==> src/rtl/qoa_pkg.sv <==
// Shared constants and types for the QOA slice decode path.
// Scalefactor and dequant multiplier tables match the C reference decoder.
package qoa_pkg;

    localparam int QOA_SLICE_LEN   = 20;
    localparam int QOA_SLICE_BYTES = 8;

    localparam logic [11:0] QOA_SF_TAB [16] = '{
        12'd1,    12'd7,    12'd21,   12'd45,   12'd84,   12'd138,  12'd211,  12'd304,
        12'd421,  12'd562,  12'd731,  12'd928,  12'd1157, 12'd1419, 12'd1715, 12'd2048
    };

    // Quarter-unit multipliers {0.75, 2.5, 4.5, 7} for q>>1
    localparam logic [4:0] QOA_DQ_K [4] = '{5'd3, 5'd10, 5'd18, 5'd28};

    typedef logic signed [15:0] residual_t;

    typedef enum logic {
        ST_LOAD = 1'b0,
        ST_EMIT = 1'b1
    } state_t;

endpackage

==> src/rtl/qoa_dequant.sv <==
// Combinational dequantiser: (scalefactor index, 3-bit code) -> signed residual.
// Rounds half away from zero; magnitude never exceeds 14336, so no saturation.
module qoa_dequant
    import qoa_pkg::*;
(
    input  logic [3:0] sf_idx,
    input  logic [2:0] q,
    output residual_t  res
);

    logic [16:0] prod;

    always_comb begin
        prod = 17'(QOA_SF_TAB[sf_idx]) * 17'(QOA_DQ_K[q[2:1]]);
        res  = residual_t'((prod + 17'd2) >> 2);
        if (q[0]) begin
            res = -res;
        end
    end

endmodule

==> src/rtl/qoa_slice_unpack.sv <==
// Gathers one 64-bit QOA slice from a byte stream and emits its 20 dequantised
// residuals on a valid/ready stream. Load and emit never overlap.
//
//   state   | meaning
//   --------+-------------------------------------------------------------
//   ST_LOAD | accepting slice bytes, MSB first; byte_ready high
//   ST_EMIT | presenting residual idx of the held slice; res_valid high
module qoa_slice_unpack
    import qoa_pkg::*;
#(
    parameter int OUT_W = 16
) (
    input  logic             clk,
    input  logic             rst,
    input  logic [7:0]       byte_in,
    input  logic             byte_valid,
    output logic             byte_ready,
    output logic [OUT_W-1:0] res_out,
    output logic             res_valid,
    input  logic             res_ready,
    output logic             res_last,
    output logic             busy
);

    localparam logic [2:0] CNT_LAST = 3'(QOA_SLICE_BYTES - 1);
    localparam logic [4:0] IDX_LAST = 5'(QOA_SLICE_LEN - 1);

    state_t      state;
    state_t      state_nxt;
    logic [63:0] slice_reg;
    logic [2:0]  cnt;
    logic [4:0]  idx;
    logic        byte_acc;
    logic        res_acc;
    logic [2:0]  q_arr [QOA_SLICE_LEN];
    logic [2:0]  q_cur;
    residual_t   dq_res;

    assign byte_acc = byte_valid && byte_ready;
    assign res_acc  = res_valid && res_ready;
    assign busy     = (state == ST_EMIT) || (cnt != 3'd0);

    always_ff @(posedge clk or posedge rst) begin
        if (rst) begin
            state <= ST_LOAD;
        end else begin
            state <= state_nxt;
        end
    end

    always_comb begin
        state_nxt = state;
        case (state)
            ST_LOAD: if (byte_acc && cnt == CNT_LAST) state_nxt = ST_EMIT;
            ST_EMIT: if (res_acc && idx == IDX_LAST) state_nxt = ST_LOAD;
            default: state_nxt = ST_LOAD;
        endcase
    end

    always_comb begin
        byte_ready = 1'b0;
        res_valid  = 1'b0;
        res_last   = 1'b0;
        res_out    = '0;
        case (state)
            ST_LOAD: byte_ready = 1'b1;
            ST_EMIT: begin
                res_valid = 1'b1;
                res_last  = (idx == IDX_LAST);
                res_out   = OUT_W'(dq_res);
            end
            default: ;
        endcase
    end

    always_ff @(posedge clk or posedge rst) begin
        if (rst) begin
            slice_reg <= '0;
            cnt       <= '0;
            idx       <= '0;
        end else begin
            if (byte_acc) begin
                slice_reg <= {slice_reg[55:0], byte_in};
                cnt       <= (cnt == CNT_LAST) ? 3'd0 : cnt + 3'd1;
                idx       <= '0;
            end
            if (res_acc) begin
                idx <= (idx == IDX_LAST) ? 5'd0 : idx + 5'd1;
            end
        end
    end

    // Residual k sits directly below the 4-bit scalefactor, 3 bits each
    always_comb begin
        for (int k = 0; k < QOA_SLICE_LEN; k++) begin
            q_arr[k] = slice_reg[59 - 3*k -: 3];
        end
        q_cur = q_arr[idx];
    end

    qoa_dequant u_dequant (
        .sf_idx (slice_reg[63:60]),
        .q      (q_cur),
        .res    (dq_res)
    );

endmodule

==> config.mk <==
export PLATFORM = asap7
export DESIGN_NAME = qoa_slice_unpack
export DESIGN_NICKNAME = d
export VERILOG_FILES = /design/src/rtl/qoa_pkg.sv /design/src/rtl/qoa_dequant.sv /design/src/rtl/qoa_slice_unpack.sv
export SDC_FILE = /design/constraint.sdc
export NUM_CORES = 1
export LEC_CHECK = 0
export BUFFER_PORTS_ARGS = -buffer_cell BUFx4_ASAP7_75t_R
export CORE_ASPECT_RATIO = 1.1
export CORE_MARGIN = 2.5
export CORE_UTILIZATION = 35
export CORNER = BC
export DETAILED_ROUTE_END_ITERATION = 10
export HOLD_SLACK_MARGIN = 15.0
export PLACE_DENSITY = 0.51
export SLEW_MARGIN = 20
export SYNTH_ARGS = -nofsm -noshare
export SYNTH_HDL_FRONTEND = slang
export SYNTH_SLANG_ARGS = --single-unit
==> constraint.sdc <==
# times in ps, capacitances in fF
create_clock -name clk -period 670 [get_ports clk]
set_input_delay 100.5 -clock clk [delete_from_list [all_inputs] [get_ports clk]]
set_output_delay 100.5 -clock clk [all_outputs]
set_load 3 [all_outputs]
==> impl_table.tex <==
\begin{tabular}{lr}
\hline
Metric & Value \\
\hline
\multicolumn{2}{l}{\textbf{Synth}} \\
\quad Sequential element share of the synthesized area & 29.47\% \\
\quad Yosys Warn Count & 1 \\
\quad Combinational family with the most area after synthesis & simple AND/OR/NAND/NOR gates \\
\quad Async SR Flop Fraction & between 90\% and 100\% \\
\quad Post-synth cell types & between 40 and 50 \\
\quad Adder-cell area share of the yosys netlist & 4.394\% \\
\quad Gate count of the mapped netlist & 731 \\
\quad Simple-gate portion of the synthesized area & 27.42\% \\
\quad Register bit total from synthesis & 73 \\
\quad Average footprint of a synthesized cell & around 0.13 µm² \\
\quad Dominant cells by area after synthesis & DFFASRHQNx1\_ASAP7\_75t\_R (29\%), NAND2x1\_ASAP7\_75t\_R (7.5\%), AND2x2\_ASAP7\_75t\_R (6.4\%) \\
\quad Area share of the largest cell type after synthesis & 29.47\% \\
\quad Netlist area before placement & 93.90 µm² \\
\quad Library cell occupying the most area in the post-synthesis netlist & DFFASRHQNx1\_ASAP7\_75t\_R \\
\quad Compound-cell area share of the yosys netlist & 25.56\% \\
\quad Most common flop cell mapped by yosys & DFFASRHQNx1\_ASAP7\_75t\_R \\
\quad Share of the synthesized netlist area taken by xor and xnor gates & 6.009\% \\
\multicolumn{2}{l}{\textbf{STA}} \\
\quad Least-Margin Pin Slew & approximately 150 ps \\
\quad Final cycle utilization of the critical path & 100.0\% \\
\quad Min Clock Period, post-route & 670.1 ps \\
\quad Skew final & 2.896 ps \\
\quad Setup TNS Final & -0.05146 ps \\
\quad Setup repair after global routing missed its margin & true \\
\quad Count of final setup violators & 1 \\
\quad Maximum frequency from static timing analysis & 1492 MHz \\
\quad Count of endpoints failing hold in the final timing report & 0 \\
\quad Final setup slack of the worst path & -0.05146 ps \\
\quad Final-report max-slew violation count & 0 \\
\quad Remaining max-slew budget at the tightest pin & 54.07\% \\
\multicolumn{2}{l}{\textbf{GRT}} \\
\quad Via count of the first global-routing pass & 6371 \\
\quad GRT Overall Usage & 5.750\% \\
\quad Largest net degree at the start of global routing & 46 \\
\quad First-pass GRT wire length & 3437 µm \\
\quad Remaining global-route overflow & 0 \\
\multicolumn{2}{l}{\textbf{Layout}} \\
\quad Filler cell count & 1356 \\
\quad Layout Area Growth over Synthesis & 14.18\% \\
\quad Total inserted antenna cells & 0 \\
\quad Layout cell share with drive strength beyond 1 & 37.88\% \\
\quad Cell Count, Final, Fillers Out & 982 \\
\quad Post-route cell area & 107.2 µm² \\
\quad Largest register FFs & 64 \\
\quad Final nets & 883 \\
\multicolumn{2}{l}{\textbf{Placement}} \\
\quad Port Buf Inserts & 31 \\
\quad Instance area at placement & 101.7 µm² \\
\quad Final HPWL DP & about 1700 µm \\
\quad Final weighted congestion of routability-driven global placement & $\sim$0.55 \\
\quad Cell count after placement & 931 \\
\multicolumn{2}{l}{\textbf{Setup path}} \\
\quad Launching element type of the critical path & flop \\
\quad Required @ worst endpoint & 570 ps \\
\quad Critical path fanouts, max & 11 \\
\quad Type of element capturing the critical path & primary output \\
\quad Arrival time at the worst endpoint & 570 ps \\
\quad Register-to-register setup slack & 374 ps \\
\quad Worst Reg2Reg Path Length in Cells & 4 \\
\quad Category of the most critical setup path & flop to primary output \\
\multicolumn{2}{l}{\textbf{Run status}} \\
\quad Status & complete, but fails checks \\
\quad Violations in the final reports & negative setup slack \\
\multicolumn{2}{l}{\textbf{Worst hold path}} \\
\quad Hold path depth & 1 \\
\quad Path category of the worst min-delay check & flop to flop \\
\multicolumn{2}{l}{\textbf{Route}} \\
\quad Post-detailed-route wirelength per cell & 2.280 µm \\
\quad Remaining routing DRC violations & 0 \\
\quad Routed vias/inst & around 7.1 \\
\quad Drt initial violations & 152 \\
\quad Antenna-violating nets left & 0 \\
\quad Iteration count of the initial detailed-routing pass & 4 \\
\quad Total wire length & 2239 µm \\
\quad Number of vias after detailed routing & 7002 \\
\multicolumn{2}{l}{\textbf{Clock network}} \\
\quad Maximum level of the CTS H-tree & 3 \\
\quad CTS tree & done \\
\quad Clock network latency to the later pin of the worst-skew pair & 47 ps \\
\quad Number of buffers on the longest clock path & 2 \\
\quad Number of buffers inserted during clock tree synthesis & 9 \\
\quad Count of hold buffers inserted by post-cts repair & 0 \\
\quad Clock edge transition at the registers on the reported setup and hold paths & about 17 ps \\
\quad CTS root buf & BUFx4\_ASAP7\_75t\_R \\
\quad Clk sink count & between 70 and 80 \\
\multicolumn{2}{l}{\textbf{Die}} \\
\quad DIE AREA & around 460 µm² \\
\quad Number of core rows & a little over 60 \\
\quad Starting Density & between 30\% and 40\% \\
\quad Horizontal die dimension & 20.62 µm \\
\quad IO Count & 32 \\
\quad Chip height & $\sim$22 µm \\
\quad Placeable core region & about 260 µm² \\
\multicolumn{2}{l}{\textbf{Job}} \\
\quad Number of max-cap violations & 0 \\
\hline
\end{tabular}
-- layout by cell type (no fill, tap or decap), types with 5 or more instances in the layout --
cell                     Yosys  routed
NAND2x1_ASAP7_75t_R         81      79
DFFASRHQNx1_ASAP7_75t_R     73      73
TIEHIx1_ASAP7_75t_R          1      73
AND2x2_ASAP7_75t_R          69      66
AO21x1_ASAP7_75t_R          55      55
AND3x1_ASAP7_75t_R          55      54
OA21x2_ASAP7_75t_R          53      53
BUFx3_ASAP7_75t_R            6      49
INVx1_ASAP7_75t_R           47      45
BUFx4_ASAP7_75t_R            0      39
AOI21x1_ASAP7_75t_R         36      36
OR3x1_ASAP7_75t_R           23      23
XNOR2x2_ASAP7_75t_R         23      23
OA211x2_ASAP7_75t_R         20      20
NOR2x1_ASAP7_75t_R          21      20
FAx1_ASAP7_75t_R            17      17
OAI21x1_ASAP7_75t_R         15      15
OR2x2_ASAP7_75t_R           11      11
AO32x1_ASAP7_75t_R          10      10
XOR2x2_ASAP7_75t_R          10      10
BUFx6f_ASAP7_75t_R           8       9
AND4x1_ASAP7_75t_R           6       6
AO33x2_ASAP7_75t_R           5       5
MAJx2_ASAP7_75t_R            5       5
OA31x2_ASAP7_75t_R           5       5
-- synthesized netlist by cell type, types with 4 or more instances --
cell	instances
FAx1_ASAP7_75t_R	17
OAI21x1_ASAP7_75t_R	15
XOR2x2_ASAP7_75t_R	10
BUFx6f_ASAP7_75t_R	8
INVx1_ASAP7_75t_R	47
AO22x1_ASAP7_75t_R	4
AND4x1_ASAP7_75t_R	6
AO21x1_ASAP7_75t_R	55
BUFx3_ASAP7_75t_R	6
DFFASRHQNx1_ASAP7_75t_R	73
XNOR2x2_ASAP7_75t_R	23
OR4x1_ASAP7_75t_R	4
OR2x2_ASAP7_75t_R	11
AND4x2_ASAP7_75t_R	4
AND3x1_ASAP7_75t_R	55
NOR2x1_ASAP7_75t_R	21
OA31x2_ASAP7_75t_R	5
MAJx2_ASAP7_75t_R	5
AO33x2_ASAP7_75t_R	5
OR3x1_ASAP7_75t_R	23
AND2x2_ASAP7_75t_R	69
AOI21x1_ASAP7_75t_R	36
OA21x2_ASAP7_75t_R	53
AO32x1_ASAP7_75t_R	10
BUFx2_ASAP7_75t_R	36
NAND2x1_ASAP7_75t_R	81
OA211x2_ASAP7_75t_R	20
-- worst paths after layout --
| kind | startpoint | to |
|---|---|---|
| min | slice_reg[35] | slice_reg[35] |
| max in group asynchronous | rst | slice_reg[12] |
| max | idx[0] | res_out[10] |
| min in group asynchronous | rst | slice_reg[33] |
| min reg2reg | slice_reg[35] | slice_reg[35] |
| max reg2reg | state | slice_reg[56] |
-- layout make-up --
class | count | area [µm²] | share of cell area (%)
Clock inverter | 4 | 0.3208 | 0.2992
Multi-Input combinational cell | 557 | 59.88 | 55.85
Clock buffer | 11 | 1.327 | 1.238
Timing Repair Buffer | 91 | 8.923 | 8.323
Inverter | 49 | 2.274 | 2.122
Tie cell | 73 | 3.193 | 2.978
Tap cell | 124 | 3.616 | 3.373
Sequential cell | 73 | 27.67 | 25.81
-- critical path, cell delays in order, from the launching register on --
cell and delay (ps):
DFFASRHQNx1_ASAP7_75t_R 59, BUFx6f_ASAP7_75t_R 22, AND2x2_ASAP7_75t_R 16, AO21x1_ASAP7_75t_R 15
AO222x2_ASAP7_75t_R 30, OA21x2_ASAP7_75t_R 24, BUFx6f_ASAP7_75t_R 16, AO22x1_ASAP7_75t_R 38
AND2x2_ASAP7_75t_R 28, FAx1_ASAP7_75t_R 41, BUFx3_ASAP7_75t_R 19, INVx1_ASAP7_75t_R 7
FAx1_ASAP7_75t_R 49, BUFx3_ASAP7_75t_R 18, MAJx2_ASAP7_75t_R 22, OR3x1_ASAP7_75t_R 21
AND3x1_ASAP7_75t_R 14, XOR2x2_ASAP7_75t_R 25, XNOR2x1_ASAP7_75t_R 16, AND2x2_ASAP7_75t_R 15
BUFx4_ASAP7_75t_R 19
-- per-stage QoR --
step	setup WS [ps]	hold WS, ps	util (%)
4_1_cts	0.02742	41.70	40.22
6_report	-0.05146	41.61	41.18
5_1_grt	-14.70	43.54	41.18
2_1_floorplan	49.30	38.44	-
3_5_place_dp	20.39	41.60	39.06
3_3_place_gp	25.86	41.57	39.06
-- layer usage --
layer	routed length [µm]	GRT usage [%]	vias to the layer above
M7	0	0	-
M1	-	-	2654
M2	824	12.05	4025
M5	49	1.094	0
M4	116	1.007	36
M6	0	0	0
M3	1248	13.29	287
-- cells by family (layout without fill, tap and decap cells) --
group           count (synthesis)  in the layout
simple gates                  285            285
compound gates                215            215
buf+inv                       100            155
flops                          73             73
xor+xnor                       35             35
fa+ha+maj                      22             22
other cells                     1             73
-- repair_timing --
| item | 4_1_cts | 5_1_grt |
|---|---|---|
| pin swaps | 9 | 22 |
| setup buffers | 12 | 21 |
| cloned | 1 | 2 |
| setup endpoints to repair | 7 | 6 |
| resized for setup | 6 | 10 |
Power is left out: the tool's default activity adds up to more than one toggle a clock period on the data nets, which glitch-free logic cannot reach.
